<file path="config.mk">
export PLATFORM = asap7
export DESIGN_NAME = uart_tx_ctrl_flat
export DESIGN_NICKNAME = d
export VERILOG_FILES = /design/src/rtl/global_pkg.sv /design/src/rtl/uart_pkg.sv /design/src/rtl/uart_tx_ctrl_if.sv /design/src/rtl/uart_baud_cnt.sv /design/src/rtl/uart_tx_ctrl.sv /design/src/flat_wrapper.sv
export SDC_FILE = /design/constraint.sdc
export NUM_CORES = 1
export LEC_CHECK = 0
export BUFFER_PORTS_ARGS = -buffer_cell BUFx3_ASAP7_75t_R
export CELL_PAD_IN_SITES_DETAIL_PLACEMENT = 0
export CELL_PAD_IN_SITES_GLOBAL_PLACEMENT = 1
export CORE_MARGIN = 1
export CORE_UTILIZATION = 44
export CORNER = BC
export CTS_CLUSTER_DIAMETER = 40
export CTS_CLUSTER_SIZE = 8
export DETAILED_ROUTE_END_ITERATION = 8
export MAX_ROUTING_LAYER = M5
export PLACE_DENSITY_LB_ADDON = 0.12
export SKIP_CTS_REPAIR_TIMING = 1
export SKIP_LAST_GASP = 1
export SYNTH_ARGS = -nofsm -noshare
export SYNTH_HDL_FRONTEND = slang
export SYNTH_SLANG_ARGS = --single-unit
</file>
<file path="constraint.sdc">
# times in ps, capacitances in fF
create_clock -name clk -period 176 [get_ports clk]
set_input_delay 8.8 -clock clk [delete_from_list [all_inputs] [get_ports clk]]
set_output_delay 8.8 -clock clk [all_outputs]
set_load 5 [all_outputs]
</file>
<file path="src/rtl/global_pkg.sv">
// Project-wide boolean constants shared by all blocks.
package global_pkg;
  localparam bit TRUE  = 1'b1;
  localparam bit FALSE = 1'b0;
endpackage

</file>
<file path="src/rtl/uart_pkg.sv">
// UART transmit types: sequencer states, tx_mux select encodings, default bit timing.
package uart_pkg;
  typedef enum logic [2:0] {
    ST_IDLE,
    ST_START,
    ST_DATA,
    ST_PARITY,
    ST_STOP
  } tx_state_e;

  localparam logic [1:0] SEL_IDLE   = 2'b00;
  localparam logic [1:0] SEL_START  = 2'b01;
  localparam logic [1:0] SEL_DATA   = 2'b10;
  localparam logic [1:0] SEL_PARITY = 2'b11;

  // 50 MHz system clock at 9600 baud.
  localparam int DEFAULT_CLKS_PER_BIT = 5208;
endpackage

</file>
<file path="src/rtl/uart_tx_ctrl_if.sv">
// Producer-facing bus of the UART transmit sequencer, including the tx_mux controls.
interface uart_tx_ctrl_if #(
  parameter int DATA_WIDTH = 8
);
  logic                  start;
  logic [DATA_WIDTH-1:0] data_in;
  logic [1:0]            sel;
  logic                  data_bit;
  logic                  parity_bit;
  logic                  busy;
  logic                  done;

  modport master (
    output start, data_in,
    input  sel, data_bit, parity_bit, busy, done
  );

  modport slave (
    input  start, data_in,
    output sel, data_bit, parity_bit, busy, done
  );
endinterface

</file>
<file path="src/rtl/uart_baud_cnt.sv">
// Bit-time counter: runs 0..CLKS_PER_BIT-1 while enabled, tick marks the last cycle of a bit.
module uart_baud_cnt #(
  parameter int CLKS_PER_BIT = uart_pkg::DEFAULT_CLKS_PER_BIT
) (
  input  logic clk,
  input  logic rst,
  input  logic clear,
  input  logic enable,
  output logic tick
);
  localparam int              CW   = $clog2(CLKS_PER_BIT);
  localparam logic [CW-1:0]   LAST = CW'(CLKS_PER_BIT - 1);

  logic [CW-1:0] count;

  assign tick = enable && (count == LAST);

  // NOTE: sequential state uses non-blocking assignments so every register samples pre-edge values.
  always_ff @(posedge clk or negedge rst) begin
    if (!rst) begin
      count <= '0;
    end else if (clear) begin
      count <= '0;
    end else if (enable) begin
      count <= (count == LAST) ? '0 : count + 1'b1;
    end
  end
endmodule

</file>
<file path="src/rtl/uart_tx_ctrl.sv">
// UART transmit sequencer: frames a captured word as start/data/parity/stop and steers tx_mux.
module uart_tx_ctrl
  import uart_pkg::*;
#(
  parameter int DATA_WIDTH   = 8,
  parameter int CLKS_PER_BIT = DEFAULT_CLKS_PER_BIT,
  parameter bit PARITY_EN    = global_pkg::TRUE,
  parameter bit PARITY_ODD   = global_pkg::FALSE
) (
  input  logic           clk,
  input  logic           rst,
  uart_tx_ctrl_if.slave  bus
);
  localparam int             BW       = $clog2(DATA_WIDTH) + 1;
  localparam logic [BW-1:0]  LAST_BIT = BW'(DATA_WIDTH - 1);

  tx_state_e             state, next_state;
  logic [DATA_WIDTH-1:0] shift_q;
  logic [BW-1:0]         bit_cnt;
  logic                  parity_q;
  logic                  done_q;
  logic                  tick;
  logic                  accept;
  logic [1:0]            sel;

  assign accept = (state == ST_IDLE) && bus.start;

  uart_baud_cnt #(
    .CLKS_PER_BIT(CLKS_PER_BIT)
  ) u_baud_cnt (
    .clk    (clk),
    .rst    (rst),
    .clear  (accept),
    .enable (state != ST_IDLE),
    .tick   (tick)
  );

  always_ff @(posedge clk or negedge rst) begin
    if (!rst) begin
      state <= ST_IDLE;
    end else begin
      state <= next_state;
    end
  end

  // NOTE: every always_comb output gets a default first so no path can infer a latch.
  always_comb begin
    next_state = state;
    sel        = SEL_IDLE;
    unique case (state)
      ST_IDLE: begin
        if (bus.start) next_state = ST_START;
      end
      ST_START: begin
        sel = SEL_START;
        if (tick) next_state = ST_DATA;
      end
      ST_DATA: begin
        sel = SEL_DATA;
        if (tick && (bit_cnt == LAST_BIT)) next_state = PARITY_EN ? ST_PARITY : ST_STOP;
      end
      ST_PARITY: begin
        sel = SEL_PARITY;
        if (tick) next_state = ST_STOP;
      end
      ST_STOP: begin
        if (tick) next_state = ST_IDLE;
      end
      default: next_state = ST_IDLE;
    endcase
  end

  // Word, parity and counters are captured only on the accepting edge; later data_in changes are ignored.
  always_ff @(posedge clk or negedge rst) begin
    if (!rst) begin
      shift_q  <= '0;
      bit_cnt  <= '0;
      parity_q <= 1'b0;
      done_q   <= 1'b0;
    end else begin
      done_q <= (state == ST_STOP) && tick;
      if (accept) begin
        shift_q  <= bus.data_in;
        parity_q <= PARITY_ODD ? ~^bus.data_in : ^bus.data_in;
        bit_cnt  <= '0;
      end else if ((state == ST_DATA) && tick) begin
        shift_q <= {1'b0, shift_q[DATA_WIDTH-1:1]};
        bit_cnt <= bit_cnt + 1'b1;
      end
    end
  end

  assign bus.sel        = sel;
  assign bus.data_bit   = shift_q[0];
  assign bus.parity_bit = parity_q;
  assign bus.busy       = (state != ST_IDLE);
  assign bus.done       = done_q;
endmodule

</file>
<file path="src/flat_wrapper.sv">
// flat-port wrapper written by rule: the top's interface ports become plain ports
module uart_tx_ctrl_flat import uart_pkg::*;
#(
  parameter int DATA_WIDTH   = 8,
  parameter int CLKS_PER_BIT = DEFAULT_CLKS_PER_BIT,
  parameter bit PARITY_EN    = global_pkg::TRUE,
  parameter bit PARITY_ODD   = global_pkg::FALSE
)
  (clk, rst, bus_start, bus_data_in, bus_sel, bus_data_bit, bus_parity_bit, bus_busy, bus_done);
  uart_tx_ctrl_if #(.DATA_WIDTH(DATA_WIDTH)) bus_i ();
  input  logic clk;
  input  logic rst;
  input wire logic [$bits(bus_i.start)-1:0] bus_start;
  input wire logic [$bits(bus_i.data_in)-1:0] bus_data_in;
  output wire logic [$bits(bus_i.sel)-1:0] bus_sel;
  output wire logic [$bits(bus_i.data_bit)-1:0] bus_data_bit;
  output wire logic [$bits(bus_i.parity_bit)-1:0] bus_parity_bit;
  output wire logic [$bits(bus_i.busy)-1:0] bus_busy;
  output wire logic [$bits(bus_i.done)-1:0] bus_done;
  assign bus_i.start = bus_start;
  assign bus_i.data_in = bus_data_in;
  assign bus_sel = bus_i.sel;
  assign bus_data_bit = bus_i.data_bit;
  assign bus_parity_bit = bus_i.parity_bit;
  assign bus_busy = bus_i.busy;
  assign bus_done = bus_i.done;
  uart_tx_ctrl #(.DATA_WIDTH(DATA_WIDTH), .CLKS_PER_BIT(CLKS_PER_BIT), .PARITY_EN(PARITY_EN), .PARITY_ODD(PARITY_ODD)) u_core (.clk(clk), .rst(rst), .bus(bus_i));
endmodule
</file>
==> metrics.json, run 1 <==
{
  "detailed_routing": {
    "detail_route.wirelength_um": 538,
    "total_via_count_after_detailed_routing": 2125,
    "detailedRoute.firstPassIterationCount": 4,
    "first_iter_violations": 50,
    "remaining_drc_errors": 0,
    "m3_length_um": 275,
    "dr_wl_m4_um": 33,
    "routedLengthm2_um": 208,
    "wl_per_cell_um": 1.515,
    "drt-vias-per-instance": 5.986,
    "number_of_nets_with_antenna_violations_after_detailed_routing": 0
  },
  "sta": {
    "timing_worst_slew_pin_value_ps": 94.84,
    "unrepaired_setup_endpoints_after_global_routing": "true",
    "relSlewSlack_pct": 70.36,
    "period_needed_ps": 192.0,
    "fmax_mhz": 5207,
    "skew_final_ps": 3.718,
    "finalMaxSlewViolations": 0,
    "setup_viol_count_final": 24,
    "hold_viol_final": 0,
    "timing.hold.ws_ps": 5.347,
    "final_min_period_over_clock_period_pct": 109.1,
    "setup_ws_ps": -16.04
  },
  "placement": {
    "dp_area_sq_um": 34.35,
    "dp.final_hpwl_um": 393,
    "place.gp.congestion": 0.5660,
    "numPortBuffers": 16,
    "post-place-ws_ps": -15.08
  },
  "floorplan": {
    "io_pins": 17,
    "dieWidth_um": 9.936,
    "floorplan.core_area_sq_um": 61.73,
    "starting_utilization_of_the_core_area_pct": 44.90,
    "die_y_extent_um": 9.936,
    "fp-row-count": 29,
    "die-area_sq_um": 98.72
  },
  "logic_synthesis": {
    "register_area_share_after_synthesis_pct": 41.03,
    "netlist_area_sq_um": 27.72,
    "synthesis.yosys.warnings": 1,
    "syn-instance-count": 201,
    "ys_top_cells_by_area": "DFFASRHQNx1 (41%), INVx1 (4.9%), AND2x2 (4.7%)",
    "number_of_different_library_cells_in_the_post_synthesis_netlist": 30,
    "synth.largest_area_cell": "DFFASRHQNx1",
    "synthDominantCellAreaShare_pct": 41.03,
    "yosys_register_bits": 30,
    "synthesis.area_per_instance_sq_um": 0.1379
  },
  "clock_network": {
    "tritoncts.num_buffers": 5,
    "clock_latency_reported_for_the_late_side_of_the_worst_skew_pair_ps": 37,
    "clk_transition_reported_paths_ps": 22,
    "htree_num_levels": 2,
    "clock_tree.root_cell": "BUFx2",
    "tritoncts": "built",
    "clock_tree.buffer_depth": 2,
    "numClockSinks": 30
  },
  "power": {
    "max-vdd-ir-drop_v": 0.004029,
    "leakagePower_nw": 22.77,
    "power.density_mw_per_mm2": 22470,
    "total_power_w": 0.0008480
  },
  "worst_setup_path": {
    "critical_path_arrival_ps": 226,
    "crit_fanout": 8,
    "critical_path_required_ps": 210,
    "critical_path.endpoint_type": "flop",
    "timing_worst_setup_path_type": "flop to flop",
    "critPathLaunchType": "flop"
  },
  "hold_path": {
    "timing.hold.worst.class": "input port to flop"
  },
  "finish": {
    "multi_input_comb_area_sq_um": 14.41,
    "insertedDiodeCount": 0,
    "final-seq-area_sq_um": 11.37,
    "layout_common_cells": "BUFx3 (48), DFFASRHQNx1 (30), TIEHIx1 (30), INVx1 (29), BUFx2 (19)",
    "drive_above_1_share_pct": 44.78,
    "syn_to_final_growth_pct": 36.14,
    "final.fill_count": 363,
    "layout_commonest_cell": "BUFx3",
    "nNetsFinal": 307,
    "layout.cell_area.non_filler_sq_um": 37.73
  },
  "status": {
    "violations": "negative setup slack",
    "outcome": "complete, but fails checks"
  },
  "job": {
    "max_capacitance_violation_total": 0
  },
  "global_route": {
    "grt_pass1_wl_um": 869,
    "track_usage_pct": 8.893,
    "grt_start_max_net_pins": 31,
    "grt_overflow": 0,
    "first_global_vias": 1986
  }
}
==> cells by family (layout without fill, tap and decap cells) <==
group	Yosys count	in the layout	synth area share [%]
flip-flops	30	30	41.03
XOR/XNOR	7	7	4.050
buffers and inverters	44	111	9.258
other	1	30	0.1578
AO/OA/AOI/OAI	43	43	19.52
AND/OR/NAND/NOR	76	76	25.99
==> stage by stage <==
step,utilization [%],std cells,setup TNS [ps]
2_1_floorplan,-,230,-103.3
3_3_place_gp,55.64,326,-179.7
3_5_place_dp,55.64,326,-216.4
4_1_cts,57.09,334,-328.1
5_1_grt,61.12,355,-346.8
6_report,61.12,355,-240.8
==> metal layers <==
metal / part of all wire [%] / GRT usage [%]
M4: 6.1 / 1.861
M5: 3.9 / 2.243
M2: 39 / 14.36
M3: 51 / 14.60
M7: 0 / -
M6: 0 / -
==> critical path, cell delays in order, from the launching register on <==
cell         delay [ps]
DFFASRHQNx1          57
OR3x1                29
OR5x1                35
BUFx6f               18
OA31x2               22
OA211x2              28
==> power breakdown <==
| group | total, W | internal, W | switching, W |
|---|---|---|---|
| Clock | 0.000203 | 0.000114 | 0.0000883 |
| Sequential | 0.000297 | 0.000255 | 0.0000421 |
| Combinational | 0.000348 | 0.000195 | 0.000153 |
| Total | 0.000848 | 0.000564 | 0.000284 |
==> synthesized netlist by cell type <==
cell and n:
INVx1 31, DFFASRHQNx1 30, AND2x2 15, AND3x1 11, AO21x1 11, OR3x1 9, NOR2x1 8, BUFx2 7
AND5x1 6, AO221x1 6, NAND2x1 6, OR5x1 6, XNOR2x2 6, OA21x2 5, OAI21x1 5, OR2x2 5
OR4x1 5, AND4x1 4, OA211x2 4, AO21x2 3, BUFx3 3, BUFx6f 3, OA31x2 3, AO31x2 2
OAI22x1 2, AO32x1 1, AOI211x1 1, NOR3x1 1, TIEHIx1 1, XOR2x2 1
==> cell type report <==
| cell class | count | area share [%] |
|---|---|---|
| inverters | 31 | 3.671 |
| multi-input cells | 126 | 38.18 |
| flip-flops and latches | 30 | 30.14 |
| repair buffers | 72 | 17.70 |
| tie cells | 30 | 3.478 |
| clock buffers | 8 | 2.357 |
| well taps | 58 | 4.482 |
==> registers in the layout, summed over array words and instances, names as in the netlist <==
name                     count
u_core.bus.parity_bit        1
u_core.bus.done              1
u_core.state                 3
u_core.u_baud_cnt.count     13
u_core.bit_cnt               4
u_core.shift_q               8
==> worst paths after layout <==
| check | cells after the start | start | end | slack [ps] |
|---|---|---|---|---|
| setup / recovery | 5 | u_core.u_baud_cnt.count[2] | u_core.u_baud_cnt.count[6] | -16 |
| hold / removal | 5 | bus_data_in[2] | u_core.shift_q[2] | 5 |
| setup reg to reg | 5 | u_core.u_baud_cnt.count[2] | u_core.u_baud_cnt.count[6] | -16 |
| hold reg to reg | 2 | u_core.shift_q[5] | u_core.shift_q[5] | 49 |
| max in group asynchronous | 3 | rst | u_core.u_baud_cnt.count[1] | 148 |
| min in group asynchronous | 3 | rst | u_core.bit_cnt[1] | 7 |
Note: power is estimated with default switching activity, not from simulation.
==> run 2, diff against run 1 <==
SYNTH_HIERARCHICAL = 1   (was not set)
SYNTH_MINIMUM_KEEP_SIZE = 0   (was not set)
==> metrics.json, run 2 <==
{
  "detailed_routing": {
    "m3_length_um": 264,
    "total_via_count_after_detailed_routing": 2011,
    "first_iter_violations": 32,
    "drt-vias-per-instance": 6.150,
    "remaining_drc_errors": 0,
    "routedLengthm2_um": 213,
    "dr_wl_m4_um": 36,
    "wl_per_cell_um": 1.587,
    "number_of_nets_with_antenna_violations_after_detailed_routing": 0,
    "detail_route.wirelength_um": 519,
    "detailedRoute.firstPassIterationCount": 2
  },
  "logic_synthesis": {
    "number_of_different_library_cells_in_the_post_synthesis_netlist": 36,
    "ys_dominant_reg_cell": "DFFASRHQNx1",
    "syn-instance-count": 171,
    "ys_async_sr_fraction_pct": 100.0,
    "ys_top_cells_by_area": "DFFASRHQNx1 (44%), XNOR2x2 (4.9%), AOI211x1 (4.7%)",
    "synthesis.yosys.warnings": 34,
    "synth.largest_area_cell": "DFFASRHQNx1",
    "yosys_register_bits": 30,
    "synthesis.area_per_instance_sq_um": 0.1529,
    "netlist_area_sq_um": 26.14,
    "synthDominantCellAreaShare_pct": 43.50,
    "register_area_share_after_synthesis_pct": 43.50,
    "synth.most_common_cell": "DFFASRHQNx1",
    "synthTopCellsByCount": "DFFASRHQNx1 (30), INVx1 (18), AO21x1 (11)"
  },
  "floorplan": {
    "die_y_extent_um": 9.708,
    "floorplan.core_area_sq_um": 57.97,
    "dieWidth_um": 9.708,
    "io_pins": 17,
    "starting_utilization_of_the_core_area_pct": 45.10,
    "fp-row-count": 28,
    "die-area_sq_um": 94.25
  },
  "power": {
    "total_switching_power_w": 0.0002664,
    "design_internal_power_w": 0.0005196,
    "power.sequential.fraction_pct": 38.5,
    "max-vdd-ir-drop_v": 0.005257,
    "power_switching_share_pct": 33.89,
    "power.density_mw_per_mm2": 22140,
    "comb_power_share_pct": 44.3,
    "leakagePower_nw": 20.61,
    "clkPwrFrac_pct": 17.2
  },
  "finish": {
    "layout.cells.non_filler": 327,
    "largest_register_ffs": 13,
    "final.fill_count": 328,
    "insertedDiodeCount": 0,
    "syn_to_final_growth_pct": 35.81,
    "layout_commonest_cell": "BUFx3",
    "layout_common_cells": "BUFx3 (49), DFFASRHQNx1 (30), TIEHIx1 (30), BUFx2 (26), INVx1 (14)",
    "layout.cell_area.non_filler_sq_um": 35.50,
    "top_register": "u_core/u_baud_cnt/count",
    "nNetsFinal": 282,
    "drive_above_1_share_pct": 47.23,
    "biggestRegsByFlops": "u_core/u_baud_cnt/count x13, u_core/shift_q x8, u_core/bit_cnt x4"
  },
  "worst_setup_path": {
    "timing_worst_setup_path_type": "flop to flop",
    "critical_path_arrival_ps": 230,
    "critical_path.endpoint": "u_core/bit_cnt[3]",
    "crit-reg2reg-launch": "u_core/u_baud_cnt/count[4]",
    "rr_endpoint": "u_core/bit_cnt[3]",
    "critical_path.endpoint_type": "flop",
    "critical_path_required_ps": 199,
    "critPathLaunchType": "flop",
    "setup.reg_to_reg.worst_slack_ps": -32,
    "worstRegToRegCells": 7,
    "setup.worst_path.start": "u_core/u_baud_cnt/count[4]",
    "crit_fanout": 3
  },
  "placement": {
    "place_inst": 289,
    "place.gp.congestion": 0.6074,
    "dp_area_sq_um": 32.05,
    "dp.final_hpwl_um": 358.9,
    "numPortBuffers": 16
  },
  "clock_network": {
    "clock_latency_reported_for_the_late_side_of_the_worst_skew_pair_ps": 36,
    "clock_tree.root_cell": "BUFx2",
    "htree_num_levels": 2,
    "tritoncts.num_buffers": 5,
    "clock_tree.buffer_depth": 2,
    "clk_transition_reported_paths_ps": 20,
    "tritoncts": "built",
    "numClockSinks": 30
  },
  "sta": {
    "skew_final_ps": 3.141,
    "hold_viol_final": 0,
    "final_min_period_over_clock_period_pct": 118.0,
    "timing_worst_slew_pin_value_ps": 98.24,
    "finalMaxSlewViolations": 0,
    "period_needed_ps": 207.6,
    "setup_ws_ps": -31.64,
    "unrepaired_setup_endpoints_after_global_routing": "true",
    "fmax_mhz": 4816,
    "setup_viol_count_final": 28,
    "relSlewSlack_pct": 69.30
  },
  "hold_path": {
    "timing.hold.worst.class": "input port to flop",
    "hold_path_startpoint": "bus_data_in[1]"
  },
  "global_route": {
    "grt_pass1_wl_um": 817,
    "grt_overflow": 0,
    "first_global_vias": 1772,
    "grt_start_max_net_pins": 31,
    "track_usage_pct": 8.451
  },
  "status": {
    "violations": "negative setup slack",
    "outcome": "complete, but fails checks"
  },
  "job": {
    "max_capacitance_violation_total": 0
  }
}
## run 2: how the worst min path moves through the flow
| stage | to | cells past startpoint |
|---|---|---|
| after floorplan | u_core/bit_cnt[0] | 0 |
| after global placement | u_core/bus.parity_bit | 1 |
| after detailed placement | u_core/bus.parity_bit | 1 |
| after CTS | u_core/bus.parity_bit | 1 |
| after global routing | u_core/shift_q[0] | 4 |
| final | u_core/shift_q[1] | 4 |
## run 2: kinds of logic (layout without fill, tap and decap cells)
| logic type | count (synthesis) | count (layout) | synth area share, % |
|---|---|---|---|
| AND/OR/NAND/NOR | 60 | 61 | 23.48 |
| flip-flops | 30 | 30 | 43.50 |
| buffers and inverters | 28 | 99 | 7.808 |
| XOR/XNOR | 11 | 11 | 6.748 |
| AO/OA/AOI/OAI | 40 | 40 | 18.13 |
| other | 2 | 30 | 0.3346 |
## run 2: final cells by class
class,count,area (sq um),share of cell area [%]
clock buffers,7,0.5103,1.437
inverters,19,1.181,3.326
multi-input cells,112,13.06,36.80
flip-flops and latches,30,11.37,32.03
well taps,56,1.633,4.600
tie cells,30,1.312,3.696
repair buffers,73,6.430,18.11
## run 2: metal layers
layer,global-route usage [%],part of all wire (%),vias up
M1,-,-,774
M2,15.75,41,1142
M3,12.49,51,89
M4,1.982,6.9,6
M5,1.451,0.96,0
M6,-,0,0
M7,-,0,-
## run 2: power groups by stage
stage / sequential, W / combinational [W] / clock, W
after detailed placement: 0.000309 / 0.000321 / 0
final: 0.000303 / 0.000348 / 0.000135
after floorplan: 0.000328 / 0.000205 / 0
after global routing: 0.000306 / 0.000362 / 0.000144
after CTS: 0.000303 / 0.000322 / 0.000138
after global placement: 0.000308 / 0.000318 / 0
## run 2: critical path, stage by stage (launching register included)
cell and delay, ps:
DFFASRHQNx1 47, NOR2x1 10, AND5x1 35, AND3x4 23
NAND2x2 7, OR5x1 31, XOR2x2 27, AND2x4 13
## run 2: metrics by stage
step	setup TNS, ps	setup slack [ps]	util [%]	hold WS [ps]	power (W)
2_1_floorplan	-1032	-53.62	-	-8.104	0.0005339
3_3_place_gp	-597.9	-34.40	55.28	18.15	0.0006257
3_5_place_dp	-667.8	-37.65	55.28	18.31	0.0006305
4_1_cts	-768.4	-41.45	56.16	-21.21	0.0007633
5_1_grt	-736.9	-36.60	61.24	6.037	0.0008118
6_report	-582.8	-31.64	61.24	7.538	0.0007860
==> run 3, diff against run 2 <==
ABC_AREA = 1   (was not set)
==> metrics.json, run 3 <==
{
  "logic_synthesis": {
    "synth.largest_area_cell": "DFFASRHQNx1",
    "ys_dominant_reg_cell": "DFFASRHQNx1",
    "netlist_area_sq_um": 30.25,
    "synth.most_common_cell": "INVx1",
    "syn-instance-count": 218,
    "ys_async_sr_fraction_pct": 100.0,
    "synthesis.area_per_instance_sq_um": 0.1388,
    "yosys_register_bits": 30,
    "synthDominantCellAreaShare_pct": 37.59,
    "synthesis.yosys.warnings": 34,
    "synthTopCellsByCount": "INVx1 (32), DFFASRHQNx1 (30), NAND2x1 (30)",
    "number_of_different_library_cells_in_the_post_synthesis_netlist": 36,
    "ys_top_cells_by_area": "DFFASRHQNx1 (38%), NAND2x1 (8.7%), AOI21x1 (5.8%)",
    "register_area_share_after_synthesis_pct": 37.59
  },
  "sta": {
    "timing_worst_slew_pin_value_ps": 101.7,
    "setup_viol_count_final": 26,
    "setup_total_negative_slack_ps": -421.2,
    "skew_final_ps": 2.936,
    "period_needed_ps": 199.5,
    "setup_ws_ps": -23.45,
    "finalMaxSlewViolations": 0,
    "unrepaired_setup_endpoints_after_global_routing": "true",
    "fmax_mhz": 5014,
    "hold_viol_final": 0,
    "relSlewSlack_pct": 68.21,
    "final_min_period_over_clock_period_pct": 113.3
  },
  "clock_network": {
    "numClockSinks": 30,
    "tritoncts": "built",
    "clock_tree.buffer_depth": 2,
    "clk_transition_reported_paths_ps": 22,
    "htree_num_levels": 2,
    "clock_latency_reported_for_the_late_side_of_the_worst_skew_pair_ps": 37,
    "tritoncts.num_buffers": 5,
    "clock_tree.root_cell": "BUFx2"
  },
  "finish": {
    "syn_to_final_growth_pct": 33.74,
    "nNetsFinal": 327,
    "insertedDiodeCount": 0,
    "largest_register_ffs": 13,
    "layout_common_cells": "BUFx3 (51), DFFASRHQNx1 (30), TIEHIx1 (30), INVx1 (28), NAND2x1 (24)",
    "biggestRegsByFlops": "u_core/u_baud_cnt/count x13, u_core/shift_q x8, u_core/bit_cnt x4",
    "layout_commonest_cell": "BUFx3",
    "drive_above_1_share_pct": 41.01,
    "top_register": "u_core/u_baud_cnt/count"
  },
  "detailed_routing": {
    "detail_route.wirelength_um": 508,
    "wl_per_cell_um": 1.347,
    "detailedRoute.firstPassIterationCount": 4,
    "total_via_count_after_detailed_routing": 2068,
    "first_iter_violations": 24,
    "drt-vias-per-instance": 5.485,
    "number_of_nets_with_antenna_violations_after_detailed_routing": 0,
    "remaining_drc_errors": 0
  },
  "global_route": {
    "first_global_vias": 1953,
    "globalRoute.busiestLayer": "M2",
    "track_usage_pct": 7.927,
    "grt_overflow": 0,
    "grt_use_m3_pct": 12.42,
    "grt_pass1_wl_um": 843,
    "grtUsagem2_pct": 13.64,
    "grt_start_max_net_pins": 31,
    "grtUsagem4_pct": 1.647
  },
  "floorplan": {
    "die-area_sq_um": 105.9,
    "die_y_extent_um": 10.29,
    "floorplan.core_area_sq_um": 66.92,
    "starting_utilization_of_the_core_area_pct": 45.21,
    "dieWidth_um": 10.29,
    "fp-row-count": 30,
    "io_pins": 17
  },
  "worst_setup_path": {
    "critical_path.endpoint_type": "flop",
    "critical_path_required_ps": 200,
    "critical_path_arrival_ps": 223,
    "critPathLaunchType": "flop",
    "crit_fanout": 7,
    "timing_worst_setup_path_type": "flop to flop"
  },
  "power": {
    "power.density_mw_per_mm2": 37300,
    "total_switching_power_w": 0.0006852,
    "design_internal_power_w": 0.0008239,
    "comb_power_share_pct": 64.5,
    "leakagePower_nw": 23.62,
    "max-vdd-ir-drop_v": 0.008104,
    "power.sequential.fraction_pct": 21.9,
    "power_switching_share_pct": 45.40,
    "clkPwrFrac_pct": 13.6
  },
  "placement": {
    "post-place-ws_ps": -19.53,
    "place.gp.congestion": 0.5874,
    "numPortBuffers": 16,
    "dp.final_hpwl_um": 387.1
  },
  "status": {
    "violations": "negative setup slack",
    "outcome": "complete, but fails checks"
  },
  "hold_path": {
    "timing.hold.worst.class": "input port to flop"
  },
  "job": {
    "max_capacitance_violation_total": 0
  }
}
==> run 3: cell count changes after synthesis, moves of 8 or more <==
cell and change:
NOR2x1 +12, INVx1 +14, AOI21x1 +10, AND5x1 -9, NAND2x1 +26, AO21x1 -8, OAI21x1 +8
==> run 3: final timing paths <==
check	endpoint	from	depth (start not counted)	slack, ps
hold / removal	u_core/shift_q[3]	bus_data_in[3]	5	5
setup / recovery	u_core/shift_q[5]	u_core/state[1]	9	-23
setup reg to reg	u_core/shift_q[5]	u_core/state[1]	9	-23
max in group asynchronous	u_core/u_baud_cnt/count[3]	rst	3	146
min in group asynchronous	u_core/shift_q[5]	rst	3	7
hold reg to reg	u_core/bit_cnt[1]	u_core/bit_cnt[1]	1	40
==> run 3: metal layers <==
metal	part of all wire (%)	vias up	routed length, um
M1	-	846	-
M2	41	1154	209
M3	52	54	265
M4	3.9	14	20
M5	2.6	0	13
M6	0	0	0
M7	0	-	0
==> run 3: through the flow <==
step                cell area (sq um)  hold WS (ps)  instances  util (%)  power [W]
CTS                             38.65        -23.15        363     57.76   0.001466
finish                          40.46         4.866        377     60.46   0.001509
global placement                37.76         18.73        355     56.43   0.001259
global route                    40.46         3.593        377     60.46   0.001565
detailed placement              37.76         19.21        355     56.43   0.001261
floorplan                       31.86        -8.104        246         -   0.001055
==> run 3: worst max-delay path, stage by stage, from the launching register on <==
cell and delay [ps]:
DFFASRHQNx1 52, NAND2x2 15, NOR2x2 15, INVx6 9
INVx6 6, NOR2x2 8, AND4x2 35, NOR2x2 12
BUFx6f 18, OAI21x1 11
==> run 3: power groups by stage <==
stage                     Combinational (W)  Clock (W)  Sequential [W]
after floorplan                    0.000706          0        0.000349
after global placement             0.000922          0        0.000336
after detailed placement           0.000923          0        0.000338
after CTS                          0.000926   0.000209        0.000331
after global routing                0.00102   0.000215        0.000334
final                              0.000974   0.000205        0.000330
==> run 3: cell type report <==
class	count	area, sq um
flip-flops and latches	30	11.37
multi-input cells	142	16.78
well taps	60	1.750
tie cells	30	1.312
clock buffers	8	0.8894
fillers	385	26.46
repair buffers	70	6.401
inverters	37	1.954
==> run 3: cells by family after synthesis <==
logic type	count (synthesis)	synth area share, %
other	2	0.2892
AO/OA/AOI/OAI	42	16.58
XOR/XNOR	12	6.410
AND/OR/NAND/NOR	88	30.22
buffers and inverters	44	8.916
flip-flops	30	37.59
